Note: the PDK is modified. The flow below ran on ASAP7 with modified .lib files, in which the cells' delays, pin capacitances and power were randomly rescaled. The results are therefore not those of the original ASAP7. The other PDK files (.lef, .gds, wire RC) are unchanged.

--- src/rtl/game_sequencer.sv ---
// Game-flow controller: power/title/play/pause/over/done FSM, score timebase,
// level/speed/music selection and the 3-digit display code. All outputs registered.
module game_sequencer #(
   parameter int TICK_DIV     = 100000,
   parameter int SCORE_MAX    = 600,
   parameter int LEVEL_LEN    = 150,
   parameter int BLINK_FRAMES = 30
) (
   input  logic        clock,
   input  logic        reset,
   input  logic        on_btn,
   input  logic        start_btn,
   input  logic        restart,
   input  logic        collision,
   input  logic        frame_start,
   output logic [2:0]  state,
   output logic        powered,
   output logic        running,
   output logic        gameover,
   output logic        complete,
   output logic [9:0]  score,
   output logic [1:0]  level,
   output logic [2:0]  speed,
   output logic [2:0]  mus_sel,
   output logic [11:0] disp_code,
   output logic        display_en
);
   localparam int PW = (TICK_DIV > 1) ? $clog2(TICK_DIV) : 1;
   localparam int BW = $clog2(BLINK_FRAMES + 1);
   localparam logic [PW-1:0] PRESC_TC  = PW'(TICK_DIV - 1);
   localparam logic [BW-1:0] BLINK_TC  = BW'(BLINK_FRAMES - 1);
   localparam logic [9:0]    SCORE_TOP = 10'(SCORE_MAX);

   typedef enum logic [2:0] {
      S_OFF = 3'd0, S_TITLE = 3'd1, S_PLAY = 3'd2,
      S_PAUSE = 3'd3, S_OVER = 3'd4, S_DONE = 3'd5
   } state_t;

   state_t        state_reg, state_next;
   logic [1:0]    sync1_reg, sync2_reg, prev_reg;
   logic [PW-1:0] presc_reg, presc_next;
   logic [9:0]    score_reg, score_next;
   logic [11:0]   bcd_reg, bcd_next, bcd_inc;
   logic [BW-1:0] blink_cnt_reg, blink_cnt_next;
   logic          blink_reg, blink_next;
   logic [1:0]    level_reg, level_next;
   logic [2:0]    speed_reg, speed_next, mus_reg, mus_next;
   logic [11:0]   disp_reg, disp_next;
   logic [2:0]    carry_chain;
   logic          power_edge, start_edge, clear, counting, tick;

   // bit 0 = power button, bit 1 = start button
   assign power_edge = prev_reg[0] & ~sync2_reg[0];
   assign start_edge = prev_reg[1] & ~sync2_reg[1];

   // Decimal increment of the BCD score with carry ripple across the digits
   assign carry_chain[0] = 1'b1;
   generate
      for (genvar gi = 0; gi < 3; gi++) begin : g_bcd
         logic [3:0] digit;
         assign digit = bcd_reg[gi*4 +: 4];
         assign bcd_inc[gi*4 +: 4] = carry_chain[gi] ? ((digit == 4'd9) ? 4'd0 : digit + 4'd1)
                                                     : digit;
         if (gi < 2) begin : g_carry
            assign carry_chain[gi+1] = carry_chain[gi] & (digit == 4'd9);
         end
      end
   endgenerate

   always_comb begin
      state_next = state_reg;
      if (power_edge) begin
         state_next = (state_reg == S_OFF) ? S_TITLE : S_OFF;
      end else begin
         case (state_reg)
            S_TITLE: if (start_edge) state_next = S_PLAY;
            S_PLAY: begin
               if (restart)                       state_next = S_TITLE;
               else if (collision)                state_next = S_OVER;
               else if (score_reg == SCORE_TOP)   state_next = S_DONE;
               else if (start_edge)               state_next = S_PAUSE;
            end
            S_PAUSE: begin
               if (restart)         state_next = S_TITLE;
               else if (start_edge) state_next = S_PLAY;
            end
            S_OVER, S_DONE: if (restart) state_next = S_TITLE;
            default: state_next = S_OFF;
         endcase
      end

      // Leaving PLAY on this edge freezes the prescaler, so a resume keeps the phase.
      clear    = (state_next == S_OFF) || (state_next == S_TITLE) || (state_reg == S_TITLE);
      counting = (state_reg == S_PLAY) && (state_next == S_PLAY);
      tick     = counting && (presc_reg == PRESC_TC);

      presc_next = presc_reg;
      score_next = score_reg;
      bcd_next   = bcd_reg;
      if (clear) begin
         presc_next = '0;
         score_next = '0;
         bcd_next   = '0;
      end else if (counting) begin
         presc_next = tick ? '0 : presc_reg + 1'b1;
         if (tick && (score_reg < SCORE_TOP)) begin
            score_next = score_reg + 10'd1;
            bcd_next   = bcd_inc;
         end
      end

      blink_cnt_next = '0;
      blink_next     = 1'b0;
      if ((state_reg == S_OVER) && (state_next == S_OVER)) begin
         blink_cnt_next = blink_cnt_reg;
         blink_next     = blink_reg;
         if (frame_start) begin
            if (blink_cnt_reg == BLINK_TC) begin
               blink_cnt_next = '0;
               blink_next     = ~blink_reg;
            end else begin
               blink_cnt_next = blink_cnt_reg + 1'b1;
            end
         end
      end

      if (score_next >= 10'(3 * LEVEL_LEN))      level_next = 2'd3;
      else if (score_next >= 10'(2 * LEVEL_LEN)) level_next = 2'd2;
      else if (score_next >= 10'(LEVEL_LEN))     level_next = 2'd1;
      else                                       level_next = 2'd0;

      speed_next = (state_next == S_PLAY) ? {1'b0, level_next} + 3'd1 : 3'd0;
      mus_next   = (state_next == S_PLAY) ? {1'b0, level_next} : 3'd4;

      case (state_next)
         S_TITLE, S_PLAY, S_PAUSE: disp_next = bcd_next;
         S_OVER:                   disp_next = blink_next ? bcd_next : 12'hDEF;
         S_DONE:                   disp_next = 12'hABC;
         default:                  disp_next = 12'h000;
      endcase
   end

   always_ff @(posedge clock) begin
      if (!reset) begin
         sync1_reg     <= 2'b11;
         sync2_reg     <= 2'b11;
         prev_reg      <= 2'b11;
         state_reg     <= S_OFF;
         presc_reg     <= '0;
         score_reg     <= '0;
         bcd_reg       <= '0;
         blink_cnt_reg <= '0;
         blink_reg     <= 1'b0;
         level_reg     <= 2'd0;
         speed_reg     <= 3'd0;
         mus_reg       <= 3'd4;
         disp_reg      <= 12'h000;
         powered       <= 1'b0;
         running       <= 1'b0;
         gameover      <= 1'b0;
         complete      <= 1'b0;
         display_en    <= 1'b0;
      end else begin
         sync1_reg     <= {start_btn, on_btn};
         sync2_reg     <= sync1_reg;
         prev_reg      <= sync2_reg;
         state_reg     <= state_next;
         presc_reg     <= presc_next;
         score_reg     <= score_next;
         bcd_reg       <= bcd_next;
         blink_cnt_reg <= blink_cnt_next;
         blink_reg     <= blink_next;
         level_reg     <= level_next;
         speed_reg     <= speed_next;
         mus_reg       <= mus_next;
         disp_reg      <= disp_next;
         powered       <= (state_next != S_OFF);
         running       <= (state_next == S_PLAY);
         gameover      <= (state_next == S_OVER);
         complete      <= (state_next == S_DONE);
         display_en    <= (state_next != S_OFF);
      end
   end

   assign state     = state_reg;
   assign score     = score_reg;
   assign level     = level_reg;
   assign speed     = speed_reg;
   assign mus_sel   = mus_reg;
   assign disp_code = disp_reg;
endmodule

--- config.mk ---
export PLATFORM = asap7
export DESIGN_NAME = game_sequencer
export DESIGN_NICKNAME = d
export VERILOG_FILES = /design/src/rtl/game_sequencer.sv
export SDC_FILE = /design/constraint.sdc
export NUM_CORES = 1
export LEC_CHECK = 0
export ABC_CLOCK_PERIOD_IN_PS = 530
export BUFFER_PORTS_ARGS = -buffer_cell BUFx2_ASAP7_75t_R
export CORE_MARGIN = 1
export CORE_UTILIZATION = 58
export CORNER = TC
export CTS_BUF_LIST = BUFx16f_ASAP7_75t_R
export CTS_CLUSTER_SIZE = 25
export DETAILED_ROUTE_END_ITERATION = 7
export PLACE_DENSITY = 0.8
export SKIP_LAST_GASP = 1
export SLEW_MARGIN = 40
export SYNTH_ARGS = -nofsm -noshare
export SYNTH_HDL_FRONTEND = slang
export SYNTH_SLANG_ARGS = --single-unit
export TC_NLDM_LIB_FILES = /design/modified/asap7sc7p5t_AO_RVT_TT_nldm_211120.lib /design/modified/asap7sc7p5t_INVBUF_RVT_TT_nldm_220122.lib /design/modified/asap7sc7p5t_OA_RVT_TT_nldm_211120.lib /design/modified/asap7sc7p5t_SIMPLE_RVT_TT_nldm_211120.lib /design/modified/asap7sc7p5t_SEQ_RVT_TT_nldm_220123.lib
--- constraint.sdc ---
# times in ps, capacitances in fF
create_clock -name clock -period 530 [get_ports clock]
set_input_delay 53 -clock clock [delete_from_list [all_inputs] [get_ports clock]]
set_output_delay 53 -clock clock [all_outputs]
set_load 3 [all_outputs]
--- asap7_excerpts/config.mk ---
# Some lines of asap7/config.mk
# The design's config.mk overrides what is set with ?=.
export DONT_USE_CELLS          = *x1p*_ASAP7* *xp*_ASAP7*
export DONT_USE_CELLS          += SDF* ICG*
export IO_PLACER_H             ?= M4
export IO_PLACER_V             ?= M5
export MIN_ROUTING_LAYER       ?= M2
export MIN_CLK_ROUTING_LAYER   ?= M4
export MAX_ROUTING_LAYER       ?= M7
--- asap7_excerpts/tech.lef ---
# Some lines of asap7/lef/asap7_tech_1x_201209.lef
LAYER M2
  TYPE ROUTING ;
  DIRECTION HORIZONTAL ;
  WIDTH 0.018 ;
  PITCH 0.045 0.036 ;
END M2
LAYER M3
  TYPE ROUTING ;
  DIRECTION VERTICAL ;
  PITCH 0.036 ;
  WIDTH 0.018 ;
END M3
LAYER M4
  TYPE ROUTING ;
  DIRECTION HORIZONTAL ;
  PITCH 0.048 ;
  WIDTH 0.024 ;
END M4
LAYER M5
  TYPE ROUTING ;
  DIRECTION VERTICAL ;
  PITCH 0.048 ;
  WIDTH 0.024 ;
END M5
LAYER M6
  TYPE ROUTING ;
  DIRECTION HORIZONTAL ;
  PITCH 0.064 ;
  WIDTH 0.032 ;
END M6
LAYER M7
  TYPE ROUTING ;
  DIRECTION VERTICAL ;
  PITCH 0.064 ;
  WIDTH 0.032 ;
  TYPE ROUTING ;
  DIRECTION VERTICAL ;
END M7
# Some lines of asap7/lef/asap7sc7p5t_28_R_1x_220121a.lef
SITE asap7sc7p5t
  CLASS CORE ;
  SIZE 0.054 BY 0.270 ;
END asap7sc7p5t
--- asap7_excerpts/setRC.tcl ---
# Some lines of asap7/setRC.tcl
# Resistance in kohm and capacitance in fF, per um of wire. Final timing uses extracted values instead.
set_layer_rc -layer M2 -resistance 4.62311E-02 -capacitance 1.84542E-01
set_layer_rc -layer M3 -resistance 3.63251E-02 -capacitance 1.53955E-01
set_layer_rc -layer M4 -resistance 2.03083E-02 -capacitance 1.89434E-01
set_layer_rc -layer M5 -resistance 1.93005E-02 -capacitance 1.71593E-01
set_layer_rc -layer M6 -resistance 1.18619E-02 -capacitance 1.76146E-01
set_layer_rc -layer M7 -resistance 1.25311E-02 -capacitance 1.47030E-01
set_wire_rc -signal -resistance 3.23151E-02 -capacitance 1.73323E-01
set_wire_rc -clock -resistance 5.13971E-02 -capacitance 1.44549E-01
--- asap7_excerpts/modified/cells.lib ---
/* modified .lib (not the original values) */
/* Excerpt of the modified library that the flow read. It holds, for a selection of cell families,
   the type with the most total area after synthesis (run 1). Some cells of the worst setup path
   after layout (run 1) are included. Delay tables are given for some arcs of that path, cut to the
   rows and columns near its slews and loads. Where several tables fit an arc's edges, the slowest
   sets its delay; tables that set no delay on this path are left out. The other tables are samples,
   cut to their first index points. Units and nominal conditions, the same in each file, are given
   once. Other cells, attributes and tables are omitted. */
/* /design/modified/asap7sc7p5t_AO_RVT_TT_nldm_211120.lib (modified) */
library (asap7sc7p5t_AO_RVT_TT_nldm_211120) {
  delay_model : table_lookup;
  capacitive_load_unit (1,ff);
  leakage_power_unit : "1pW";
  time_unit : "1ps";
  voltage_unit : "1V";
  nom_voltage : 0.7;
  lu_table_template (delay_template_7x7_x1) {
    variable_1 : input_net_transition;
    variable_2 : total_output_net_capacitance;
  }
  cell (AO21x1_ASAP7_75t_R) {
    area : 0.08748;
    leakage_power () {
      value : 112.84;
    }
    pin (Y) {
      direction : output;
      function : "(A1 * A2) + (B)";
      max_capacitance : 46.08;
    }
    pin (A1) {
      direction : input;
      capacitance : 0.556025;
      rise_capacitance : 0.556025;
      fall_capacitance : 0.547479;
    }
    pin (A2) {
      direction : input;
      capacitance : 0.57002;
      rise_capacitance : 0.57002;
      fall_capacitance : 0.56961;
    }
    pin (B) {
      direction : input;
      capacitance : 0.570737;
      rise_capacitance : 0.56451;
      fall_capacitance : 0.570737;
    }
  }
  cell (AO32x2_ASAP7_75t_R) {
    area : 0.13122;
    pin (Y) {
      direction : output;
      function : "(A1 * A2 * A3) + (B1 * B2)";
      max_capacitance : 92.16;
      timing () {
        related_pin : "A3";
        timing_sense : positive_unate;
        timing_type : combinational;
        when : "(A1 * A2 * B1 * !B2)";
        cell_fall (delay_template_7x7_x1) {
          index_1 ("10, 20, 40, 80");
          index_2 ("2.88, 5.76");
          values ( \
            "42.9375, 49.4888", \
            "45.6325, 52.179", \
            "50.9382, 57.4744", \
            "60.4792, 67.0663" \
          );
        }
      }
    }
    pin (A1) {
      direction : input;
      capacitance : 0.508399;
      rise_capacitance : 0.503929;
      fall_capacitance : 0.508399;
    }
    pin (A2) {
      direction : input;
      capacitance : 0.416656;
      rise_capacitance : 0.416656;
      fall_capacitance : 0.413414;
    }
    pin (A3) {
      direction : input;
      capacitance : 0.463995;
      rise_capacitance : 0.463995;
      fall_capacitance : 0.460589;
    }
    pin (B1) {
      direction : input;
      capacitance : 0.444464;
      rise_capacitance : 0.444464;
      fall_capacitance : 0.444424;
    }
    pin (B2) {
      direction : input;
      capacitance : 0.401344;
      rise_capacitance : 0.401344;
      fall_capacitance : 0.396223;
    }
  }
}
/* /design/modified/asap7sc7p5t_INVBUF_RVT_TT_nldm_220122.lib (modified) */
library (asap7sc7p5t_INVBUF_RVT_TT_nldm_211120) {
  lu_table_template (delay_template_7x7_x1) {
    variable_1 : input_net_transition;
    variable_2 : total_output_net_capacitance;
  }
  power_lut_template (power_template_7x7_x1) {
    variable_1 : input_transition_time;
    variable_2 : total_output_net_capacitance;
  }
  cell (BUFx2_ASAP7_75t_R) {
    area : 0.0729;
    leakage_power () {
      value : 152.797;
    }
    pin (Y) {
      direction : output;
      function : "A";
      max_capacitance : 92.16;
      timing () {
        related_pin : "A";
        timing_sense : positive_unate;
        timing_type : combinational;
        cell_rise (delay_template_7x7_x1) {
          index_1 ("5, 10, 20");
          index_2 ("1.44, 2.88");
          values ( \
            "15.5966, 18.6502", \
            "17.2338, 20.2232", \
            "20.209, 23.2187" \
          );
        }
      }
    }
    pin (A) {
      direction : input;
      capacitance : 0.416738;
      rise_capacitance : 0.416738;
      fall_capacitance : 0.416699;
    }
  }
  cell (INVx1_ASAP7_75t_R) {
    area : 0.04374;
    leakage_power () {
      value : 80.3193;
    }
    pin (Y) {
      direction : output;
      function : "!A";
      max_capacitance : 46.08;
      timing () {
        related_pin : "A";
        timing_sense : negative_unate;
        timing_type : combinational;
        cell_rise (delay_template_7x7_x1) {
          index_1 ("5, 10");
          index_2 ("0.72, 1.44, 2.88");
          values ( \
            "5.04222, 7.18411, 11.3701", \
            "6.35053, 8.47961, 12.6384" \
          );
        }
      }
      internal_power () {
        related_pin : "A";
        rise_power (power_template_7x7_x1) {
          index_1 ("5, 10, 20");
          index_2 ("0.72, 1.44");
          values ( \
            "0.222484, 0.228305", \
            "0.212714, 0.218206", \
            "0.209288, 0.212759" \
          );
        }
      }
    }
    pin (A) {
      direction : input;
      capacitance : 0.595131;
      rise_capacitance : 0.595131;
      fall_capacitance : 0.594861;
    }
  }
}
/* /design/modified/asap7sc7p5t_OA_RVT_TT_nldm_211120.lib (modified) */
library (asap7sc7p5t_OA_RVT_TT_nldm_211120) {
  lu_table_template (delay_template_7x7_x1) {
    variable_1 : input_net_transition;
    variable_2 : total_output_net_capacitance;
  }
  cell (OA21x2_ASAP7_75t_R) {
    area : 0.10206;
    leakage_power () {
      value : 279.181;
    }
    pin (Y) {
      direction : output;
      function : "(A1 * B) + (A2 * B)";
      max_capacitance : 92.16;
      timing () {
        related_pin : "A2";
        timing_sense : positive_unate;
        timing_type : combinational;
        cell_rise (delay_template_7x7_x1) {
          index_1 ("5, 10, 20");
          index_2 ("1.44, 2.88");
          values ( \
            "21.5131, 25.3694", \
            "23.0568, 26.9143", \
            "26.3356, 30.2283" \
          );
        }
      }
    }
    pin (A1) {
      direction : input;
      capacitance : 0.554684;
      rise_capacitance : 0.547145;
      fall_capacitance : 0.554684;
    }
    pin (A2) {
      direction : input;
      capacitance : 0.584891;
      rise_capacitance : 0.583924;
      fall_capacitance : 0.584891;
    }
    pin (B) {
      direction : input;
      capacitance : 0.572654;
      rise_capacitance : 0.572654;
      fall_capacitance : 0.565111;
    }
  }
}
/* /design/modified/asap7sc7p5t_SIMPLE_RVT_TT_nldm_211120.lib (modified) */
library (asap7sc7p5t_SIMPLE_RVT_TT_nldm_211120) {
  lu_table_template (delay_template_7x7_x1) {
    variable_1 : input_net_transition;
    variable_2 : total_output_net_capacitance;
  }
  power_lut_template (power_template_7x7_x1) {
    variable_1 : input_transition_time;
    variable_2 : total_output_net_capacitance;
  }
  cell (AND2x2_ASAP7_75t_R) {
    area : 0.08748;
    leakage_power () {
      value : 248.645;
    }
    pin (Y) {
      direction : output;
      function : "(A * B)";
      max_capacitance : 92.16;
      internal_power () {
        related_pin : "B";
        rise_power (power_template_7x7_x1) {
          index_1 ("5, 10, 20");
          index_2 ("1.44, 2.88");
          values ( \
            "0.183852, 0.192175", \
            "0.180301, 0.188533", \
            "0.173904, 0.178682" \
          );
        }
      }
    }
    pin (A) {
      direction : input;
      capacitance : 0.454326;
      rise_capacitance : 0.454326;
      fall_capacitance : 0.441897;
    }
    pin (B) {
      direction : input;
      capacitance : 0.494743;
      rise_capacitance : 0.494463;
      fall_capacitance : 0.494743;
    }
  }
  cell (AND5x1_ASAP7_75t_R) {
    area : 0.11664;
    pin (Y) {
      direction : output;
      function : "(A * B * C * D * E)";
      max_capacitance : 368.64;
      timing () {
        related_pin : "D";
        timing_sense : positive_unate;
        timing_type : combinational;
        cell_rise (delay_template_7x7_x1) {
          index_1 ("20, 40");
          index_2 ("5.76, 11.52, 23.04");
          values ( \
            "71.8687, 98.7056, 150.754", \
            "75.3768, 102.21, 154.272" \
          );
        }
      }
    }
    pin (A) {
      direction : input;
      capacitance : 0.484527;
      rise_capacitance : 0.48273;
      fall_capacitance : 0.484527;
    }
    pin (B) {
      direction : input;
      capacitance : 0.439602;
      rise_capacitance : 0.439602;
      fall_capacitance : 0.429561;
    }
    pin (C) {
      direction : input;
      capacitance : 0.43873;
      rise_capacitance : 0.43873;
      fall_capacitance : 0.427593;
    }
    pin (D) {
      direction : input;
      capacitance : 0.440083;
      rise_capacitance : 0.440083;
      fall_capacitance : 0.427951;
    }
    pin (E) {
      direction : input;
      capacitance : 0.474723;
      rise_capacitance : 0.474723;
      fall_capacitance : 0.461648;
    }
  }
  cell (NAND2x1_ASAP7_75t_R) {
    area : 0.08748;
    leakage_power () {
      value : 145.977;
    }
    pin (Y) {
      direction : output;
      function : "(!A) + (!B)";
      max_capacitance : 46.08;
    }
    pin (A) {
      direction : input;
      capacitance : 0.841656;
      rise_capacitance : 0.841656;
      fall_capacitance : 0.810875;
    }
    pin (B) {
      direction : input;
      capacitance : 0.841781;
      rise_capacitance : 0.840517;
      fall_capacitance : 0.841781;
    }
  }
  cell (NAND3x2_ASAP7_75t_R) {
    area : 0.2916;
    pin (Y) {
      direction : output;
      function : "(!A) + (!B) + (!C)";
      max_capacitance : 92.16;
      timing () {
        related_pin : "A";
        timing_sense : negative_unate;
        timing_type : combinational;
        cell_rise (delay_template_7x7_x1) {
          index_1 ("20, 40");
          index_2 ("5.76, 11.52, 23.04");
          values ( \
            "27.435, 40.7373, 66.6133", \
            "35.4024, 48.6025, 74.7068" \
          );
        }
      }
    }
    pin (A) {
      direction : input;
      capacitance : 2.24726;
      rise_capacitance : 2.24029;
      fall_capacitance : 2.24726;
    }
    pin (B) {
      direction : input;
      capacitance : 2.19671;
      rise_capacitance : 2.19671;
      fall_capacitance : 2.11018;
    }
    pin (C) {
      direction : input;
      capacitance : 2.02697;
      rise_capacitance : 2.02697;
      fall_capacitance : 1.92756;
    }
  }
  cell (NOR2x1_ASAP7_75t_R) {
    area : 0.08748;
    leakage_power () {
      value : 80.4215;
    }
    pin (Y) {
      direction : output;
      function : "(!A * !B)";
      max_capacitance : 46.08;
      timing () {
        related_pin : "A";
        timing_sense : negative_unate;
        timing_type : combinational;
        cell_rise (delay_template_7x7_x1) {
          index_1 ("5, 10, 20");
          index_2 ("0.72, 1.44, 2.88");
          values ( \
            "7.59685, 9.89336, 14.4175", \
            "8.8276, 11.1422, 15.6899", \
            "10.7817, 13.3573, 17.9294" \
          );
        }
      }
    }
    pin (A) {
      direction : input;
      capacitance : 0.741006;
      rise_capacitance : 0.71317;
      fall_capacitance : 0.741006;
    }
    pin (B) {
      direction : input;
      capacitance : 0.752713;
      rise_capacitance : 0.752713;
      fall_capacitance : 0.750885;
    }
  }
  cell (OR3x1_ASAP7_75t_R) {
    area : 0.08748;
    leakage_power () {
      value : 78.0413;
    }
    pin (Y) {
      direction : output;
      function : "(A) + (B) + (C)";
      max_capacitance : 46.08;
    }
    pin (A) {
      direction : input;
      capacitance : 0.461377;
      rise_capacitance : 0.461377;
      fall_capacitance : 0.459741;
    }
    pin (B) {
      direction : input;
      capacitance : 0.431388;
      rise_capacitance : 0.42256;
      fall_capacitance : 0.431388;
    }
    pin (C) {
      direction : input;
      capacitance : 0.431611;
      rise_capacitance : 0.421959;
      fall_capacitance : 0.431611;
    }
  }
  cell (OR4x2_ASAP7_75t_R) {
    area : 0.11664;
    pin (Y) {
      direction : output;
      function : "(A) + (B) + (C) + (D)";
      max_capacitance : 92.16;
      timing () {
        related_pin : "B";
        timing_sense : positive_unate;
        timing_type : combinational;
        cell_rise (delay_template_7x7_x1) {
          index_1 ("40, 80");
          index_2 ("2.88, 5.76");
          values ( \
            "25.7407, 30.9892", \
            "31.831, 37.0886" \
          );
        }
      }
    }
    pin (A) {
      direction : input;
      capacitance : 0.463517;
      rise_capacitance : 0.463517;
      fall_capacitance : 0.462725;
    }
    pin (B) {
      direction : input;
      capacitance : 0.43023;
      rise_capacitance : 0.421089;
      fall_capacitance : 0.43023;
    }
    pin (C) {
      direction : input;
      capacitance : 0.427693;
      rise_capacitance : 0.418817;
      fall_capacitance : 0.427693;
    }
    pin (D) {
      direction : input;
      capacitance : 0.441276;
      rise_capacitance : 0.431679;
      fall_capacitance : 0.441276;
    }
  }
  cell (XNOR2x1_ASAP7_75t_R) {
    area : 0.17496;
    pin (Y) {
      direction : output;
      function : "(A * B) + (!A * !B)";
      max_capacitance : 46.08;
      timing () {
        related_pin : "B";
        timing_sense : positive_unate;
        timing_type : combinational;
        when : "A";
        cell_rise (delay_template_7x7_x1) {
          index_1 ("20, 40");
          index_2 ("0.72, 1.44");
          values ( \
            "28.536, 31.0719", \
            "33.202, 35.8491" \
          );
        }
      }
    }
    pin (A) {
      direction : input;
      capacitance : 1.13967;
      rise_capacitance : 1.11477;
      fall_capacitance : 1.13967;
    }
    pin (B) {
      direction : input;
      capacitance : 1.13726;
      rise_capacitance : 1.12908;
      fall_capacitance : 1.13726;
    }
  }
  cell (XNOR2x2_ASAP7_75t_R) {
    area : 0.16038;
    leakage_power () {
      value : 283.844;
    }
    pin (Y) {
      direction : output;
      function : "(A * B) + (!A * !B)";
      max_capacitance : 92.16;
    }
    pin (A) {
      direction : input;
      capacitance : 0.729491;
      rise_capacitance : 0.726295;
      fall_capacitance : 0.729491;
    }
    pin (B) {
      direction : input;
      capacitance : 0.705261;
      rise_capacitance : 0.705261;
      fall_capacitance : 0.626827;
    }
  }
}
/* /design/modified/asap7sc7p5t_SEQ_RVT_TT_nldm_220123.lib (modified) */
library (asap7sc7p5t_SEQ_RVT_TT_nldm_220123) {
  lu_table_template (delay_template_7x7) {
    variable_1 : input_net_transition;
    variable_2 : total_output_net_capacitance;
  }
  power_lut_template (passive_power_template_7x1) {
    variable_1 : input_transition_time;
  }
  cell (DFFHQNx1_ASAP7_75t_R) {
    area : 0.2916;
    leakage_power () {
      value : 238.926;
    }
    pin (QN) {
      direction : output;
      function : "IQN";
      max_capacitance : 46.08;
      timing () {
        related_pin : "CLK";
        timing_sense : non_unate;
        timing_type : rising_edge;
        cell_fall (delay_template_7x7) {
          index_1 ("5, 10");
          index_2 ("2.88, 5.76");
          values ( \
            "53.0504, 64.2341", \
            "54.6148, 65.7988" \
          );
        }
      }
    }
    pin (CLK) {
      direction : input;
      capacitance : 0.394031;
      rise_capacitance : 0.393808;
      fall_capacitance : 0.394031;
      internal_power () {
        when : "(!D * !QN)";
        fall_power (passive_power_template_7x1) {
          index_1 ("5, 10");
          values ( \
            "0.648436, 0.644558" \
          );
        }
      }
    }
    pin (D) {
      direction : input;
      capacitance : 0.463822;
      rise_capacitance : 0.463822;
      fall_capacitance : 0.461236;
    }
    ff (IQN,IQNN) {
      clocked_on : "CLK";
      next_state : "!D";
    }
  }
}
(results with the modified .lib)
# Cells and area after synthesis (run 1), for the excerpt's cell types
[synth_cell_usage]
columns = ["cell_type", "count", "area_um2"]
rows = [
  ["DFFHQNx1", 78, 22.745],
  ["AND2x2", 39, 3.412],
  ["INVx1", 62, 2.712],
  ["NAND2x1", 30, 2.624],
  ["AO21x1", 28, 2.449],
  ["OA21x2", 18, 1.837],
  ["OR3x1", 19, 1.662],
  ["XNOR2x2", 10, 1.604],
  ["NOR2x1", 16, 1.400],
  ["BUFx2", 10, 0.729],
  ["NAND3x2", 2, 0.583],
  ["AND5x1", 2, 0.233],
  ["OR4x2", 2, 0.233],
  ["XNOR2x1", 1, 0.175],
  ["AO32x2", 1, 0.131],
  ["other types (33)", 138, 15.892],
  ["all cells", 456, 58.422],
]

# Cell delays on the worst setup path of the routed design (run 1)
# With extracted wires. A load is pins plus wire; the timer also models wire resistance, so a delay can differ from the table's value at that load.
[layout_path_start]
path_kind = "reg-to-reg"
launch_clk_at_ps = 39.0
[layout_path_arcs]
columns = ["cell_type", "pins", "edge_in_out", "input_wire_delay_ps", "input_slew_ps", "load_cap_fF", "cell_delay_ps"]
rows = [
  ["DFFHQNx1", "CLK->QN", "rise->fall", 0.0, 9.1, 5.30, 63.5],
  ["OR4x1", "D->Y", "fall->fall", 0.4, 47.0, 1.30, 41.0],
  ["OR5x1", "C->Y", "fall->fall", 0.1, 16.1, 3.80, 52.8],
  ["AO32x2", "A3->Y", "fall->fall", 0.3, 34.3, 5.31, 54.7],
  ["NAND3x2", "A->Y", "fall->rise", 0.3, 29.0, 9.67, 39.4],
  ["OR4x2", "B->Y", "rise->rise", 1.6, 65.4, 5.04, 33.3],
  ["XNOR2x1", "B->Y", "rise->rise", 0.4, 23.7, 0.63, 29.1],
  ["AND4x1", "D->Y", "rise->rise", 0.0, 27.9, 1.37, 42.0],
  ["AND5x1", "D->Y", "rise->rise", 0.1, 23.8, 1.30, 51.7],
  ["OA21x2", "A1->Y", "rise->rise", 0.1, 24.5, 2.27, 30.6],
  ["OA21x2", "A2->Y", "rise->rise", 0.1, 16.8, 0.53, 22.8],
]
[layout_path_end]
arrival_time_ps = 503.4
t_required_ps = 556.5
slack_ps = 53.2

(results with the modified .lib)
==> metrics.txt, run 1 <==
Antenna Nets Post-Route 0; syn nets ~460; Hold WC Path Type in2reg; max_cap viols 0; hold path start on_btn; Layout area overhead 11.6%; dpl cells roughly 550; Sink Count 78; worst setup path class reg2reg; Worst Path Required roughly 560 ps; Synth Warn # 1; Detailed Routing Iterations Pass 1 3; register area about 23 sq um; crit end category flip-flop; hold path depth 2; area of the multi-input gates about 30 sq um; Slowest cell on crit path DFFHQNx1; Leak 80.7 nW; Primary FF master, synth DFFHQNx1; routability cong. between 0.5 and 0.6; DP HPWL between 700 and 800 um; Worst R2R Path Depth 10; non-filler cells, final about 570; clock skew slightly above 4 ps; Flop pwr share 41.5%; share of cells above drive strength 1 a little over a third; internal power between 0.4 and 0.5 mW; maximum vdd drop 4640 uV; standard-cell rows 36; CTS Buffer Depth 2; Clock Latency Late Sink just over 40 ps; Synth Register Bits 78; Synth area leader DFFHQNx1; crit-path cells OR4x1, OR5x1, AO32x2, NAND3x2, OR4x2, XNOR2x1, AND4x1, AND5x1, OA21x2, OA21x2; combinational power share ~2.7%; FF-to-FF setup slack 53 ps; Setup TNS 0 ps; fraction of the yosys area taken by sequential cells between 30 and 40%; Pwr Density between 7000 and 8000 nW/um^2; NetSw approximately 0.073 mW; hold path endpoint sync1_reg[0]; # nets final ~500; Root Buffer BUFx16f; crit start category flip-flop; Synth top cells by count DFFHQNx1 (78), INVx1 (62), AND2x2 (39), AND3x1 (39), NAND2x1 (30); first-pass GRT wire length 1.59 mm; overall routing resource usage under 10%; pin count of the biggest net entering global routing 24; setup violators final 0; # H-tree levels 3; number of global-route vias before repair 3567; Critical Path Fanout Max 15; 1st-iter DRT viols 82; die area around 140 sq um; CTS resizes 0; pre-CTS WS between 50 and 60 ps; ys async rst share 0%; Yosys top cell area share around two fifths; f_max ~2.1 GHz; routed wire length 935 um; Vias 3837; Reg-to-Reg End level[0]; CTS tree built; initial core utilization between 60% and 70%; Final min period between 400 and 500 ps; GRT overflow 0; Die Y 12.0 um; RR Startpoint score[6]; final hold violations 0; max reg flops 17; clock transition at the registers of the reported paths about 9 ps; DRC Markers 0; crit path DAT between 500 and 600 ps; Slew @ Worst Pin slightly above 70 ps; CTS Buf Count 9; Worst Slack Setup Final roughly 53 ps; wire length per cell ~1.6 um; Clk pwr share a little under three fifths; outcome completed; IO Port Bufs between 40 and 50; Mapped Avg Cell Area about 0.13 sq um; Synth cell types 48; Crit path top cell by count OA21x2; Core Box Area 97.1 sq um; slowest cell delay on critical path between 60 and 70 ps; Synth Cell Area around 58 sq um; Post-CTS Setup Bufs 0; Final Power just under 0.5 mW; I/O Pins 45; most numerous cell in the Yosys netlist DFFHQNx1; vias per cell about 6.8; Tcrit/Tclk final roughly nine tenths; Sw Ratio between 10% and 20%; Antenna Cells 0; top post-synthesis cells by area DFFHQNx1 (39%), AND2x2 (5.8%), AND3x1 (5.8%); Die W between 10 and 15 um; Final Max Tran Viols 0; post-synthesis cell count 456; RSZ-0062 raised after global routing no; Slew HR 77.5%; hold_buf cts 0; fill count approximately 490
==> cell usage in the layout, fill, tap and decap left out, drive strengths merged, types with 3 or more instances in the layout <==
cell type  count
AND2          40
AND3          40
AND4           8
AND5           3
AO21          28
AOI21          6
BUF           57
DFFHQN        78
INV           69
NAND2         31
NAND3          5
NOR2          16
NOR3           3
OA21          18
OA211          6
OAI21         10
OR2           11
OR3           21
OR4           13
OR5            3
XNOR2         11
XOR2           8
==> worst max-delay path: cells and delay by family (launching register included) <==
family	cells	cell delay, ps
flops	1	64
compound gates	3	108
xor+xnor	1	29
simple gates	6	260
==> layout make-up <==
class	count	area share, %
Multi-Input combinational cell	292	46.7
Sequential cell	78	34.9
Timing Repair Buffer	47	5.32
Clock buffer	10	4.92
Inverter	63	4.25
Tap cell	72	3.22
Clock inverter	6	0.715
==> worst max-delay path by stage <==
| stage | from | endpoint | slack (ps) | depth (start not counted) |
|---|---|---|---|---|
| floorplan | score[3] | level[0] | 94 | 11 |
| global placement | score[6] | level[0] | 59 | 10 |
| detailed placement | score[6] | level[0] | 51 | 10 |
| CTS | score[6] | level[0] | 54 | 10 |
| global route | score[6] | level[0] | 41 | 10 |
| finish | score[6] | level[0] | 53 | 10 |
==> power groups by stage <==
stage / Clock, mW / Sequential (mW) / Combinational (mW)
3_3_place_gp: 0 / 0.206 / 0.0132
6_report: 0.271 / 0.202 / 0.0133
3_5_place_dp: 0 / 0.206 / 0.0133
4_1_cts: 0.272 / 0.202 / 0.0134
2_1_floorplan: 0 / 0.206 / 0.0113
5_1_grt: 0.279 / 0.202 / 0.0139
==> cells by family after synthesis <==
group	share of synthesized area, %
XOR/XNOR	5.24
buffers and inverters	8.93
flip-flops	38.9
AND/OR/NAND/NOR	32.0
AO/OA/AOI/OAI	14.9
==> metrics by stage <==
step / hold slack (ps) / utilization (%) / area, sq um
finish: 34.7 / 67.2 / 65.2
global route: 32.0 / 67.2 / 65.2
CTS: 33.9 / 67.2 / 65.2
detailed placement: 42.7 / 63.4 / 61.5
global placement: 43.2 / 63.4 / 61.5
floorplan: 41.7 / - / 58.4
==> metal layers <==
metal | GRT usage, % | routed length (um) | vias to the layer above
M7 | 0 | 0 | -
M6 | 0 | 0 | 0
M5 | 2.44 | 29 | 0
M4 | 2.77 | 67 | 38
M3 | 16.6 | 460 | 160
M2 | 18.4 | 379 | 2056
M1 | - | - | 1583
Power figures use the tool's default switching activity.
==> run 2: changes to the inputs <==
PLACE_DENSITY = 0.79   (was 0.8)
SLEW_MARGIN = 5   (was 40)
(results with the modified .lib)
==> metrics.txt, run 2 (synthesis gave the netlist of run 1 again) <==
outcome completed; Final Max Tran Viols 0; # H-tree levels 3; register area about 23 sq um; worst setup path class reg2reg; # nets final roughly 500; maximum vdd drop 3500 uV; GRT overflow 0; NetSw between 0.06 and 0.07 mW; Leak between 80 and 90 nW; overall routing resource usage 8.10%; pin count of the biggest net entering global routing 24; Antenna Nets Post-Route 0; clock skew between 3 and 4 ps; wire length per cell about 1.6 um; CTS resizes 0; internal power 0.410 mW; crit end category flip-flop; Slew HR about three quarters; standard-cell rows 36; Critical Path Fanout Max 15; CTS Buffer Depth 2; share of cells above drive strength 1 34.3%; RSZ-0062 raised after global routing no; Final min period around 470 ps; clock transition at the registers of the reported paths 9 ps; Final Power around 0.48 mW; Die Y roughly 12 um; vias per cell approximately 6.6; 1st-iter DRT viols 53; area of the multi-input gates 30.5 sq um; hold_buf cts 0; Detailed Routing Iterations Pass 1 3; CTS tree built; Slew @ Worst Pin ~76 ps; I/O Pins 45; Sw Ratio 14.1%; f_max about 2.1 GHz; first-pass GRT wire length ~1.6 mm; die area roughly 140 sq um; initial core utilization approximately 60%; Tcrit/Tclk final 89.5%; Root Buffer BUFx16f; crit path DAT approximately 500 ps; combinational power share 2.8%; most frequent cells in the layout DFFHQNx1 (78), INVx1 (65), BUFx2 (44); crit start category flip-flop; most common cell after layout, fill and taps aside DFFHQNx1; CTS Buf Count 9; routability cong. 0.582; Layout area overhead 11.4%; Post-CTS Setup Bufs 0; Clock Latency Late Sink ~40 ps; fill count roughly 500; max_cap viols 0; Core Box Area just under 100 sq um; number of global-route vias before repair 3571; Clk pwr share a little over half; routed wire length 924 um; DP HPWL around 710 um; Flop pwr share between 40% and 50%; Hold WC Path Type in2reg; setup violators final 0; Die W between 10 and 15 um; Pwr Density ~7300 nW/um^2; Setup TNS 0 ps; Worst Path Required 556 ps; Antenna Cells 0; Sink Count 78; max reg flops 17; final hold violations 0; IO Port Bufs 44; Vias ~3800; DRC Markers 0
[run 2: layer usage]
| metal | track usage, % | vias up | wire, um |
|---|---|---|---|
| M3 | 16.3 | 174 | 453 |
| M6 | 0 | 0 | 0 |
| M4 | 1.79 | 46 | 77 |
| M5 | 3.28 | 0 | 33 |
| M1 | - | 1581 | - |
| M2 | 18.1 | 1962 | 360 |
| M7 | 0 | - | 0 |
[run 2: final timing paths]
kind | from | endpoint | slack (ps) | cells after the start
worst max-delay path | score[6] | mus_sel[0] | 56 | 10
worst min-delay path | start_btn | sync1_reg[1] | 35 | 2
worst max register to register | score[6] | mus_sel[0] | 56 | 10
worst min register to register | sync1_reg[1] | sync2_reg[1] | 43 | 1
[run 2: area by class of cell]
class / instances / share of cell area [%]
Inverter: 63 / 4.26
Clock buffer: 10 / 4.93
Timing Repair Buffer: 47 / 5.33
Sequential cell: 78 / 35.0
Tap cell: 72 / 3.23
Clock inverter: 6 / 0.471
Multi-Input combinational cell: 292 / 46.8
[run 2: critical path: stages, from the launching register on]
cell	delay, ps
DFFHQNx1	63
OR4x1	41
OR5x1	53
AO32x2	54
NAND3x2	40
OR4x2	33
XNOR2x1	29
AND4x1	41
AND5x1	51
OA21x2	30
OA21x2	23
[run 2: through the flow]
stage | hold WS [ps] | utilization (%) | setup WS [ps] | cell area (sq um) | std cells
after global routing | 33.3 | 67.0 | 42.4 | 65.1 | 568
after detailed placement | 43.1 | 63.4 | 54.5 | 61.5 | 552
final | 34.9 | 67.0 | 55.6 | 65.1 | 568
after global placement | 43.1 | 63.4 | 59.0 | 61.5 | 552
after CTS | 33.9 | 67.0 | 56.4 | 65.1 | 568
after floorplan | 41.7 | - | 94.3 | 58.4 | 456
[run 2: power groups by stage]
stage / Sequential (mW) / Clock (mW) / Combinational, mW
floorplan: 0.206 / 0 / 0.0113
global placement: 0.206 / 0 / 0.0134
detailed placement: 0.206 / 0 / 0.0134
CTS: 0.202 / 0.263 / 0.0135
global route: 0.202 / 0.268 / 0.0141
finish: 0.202 / 0.261 / 0.0134
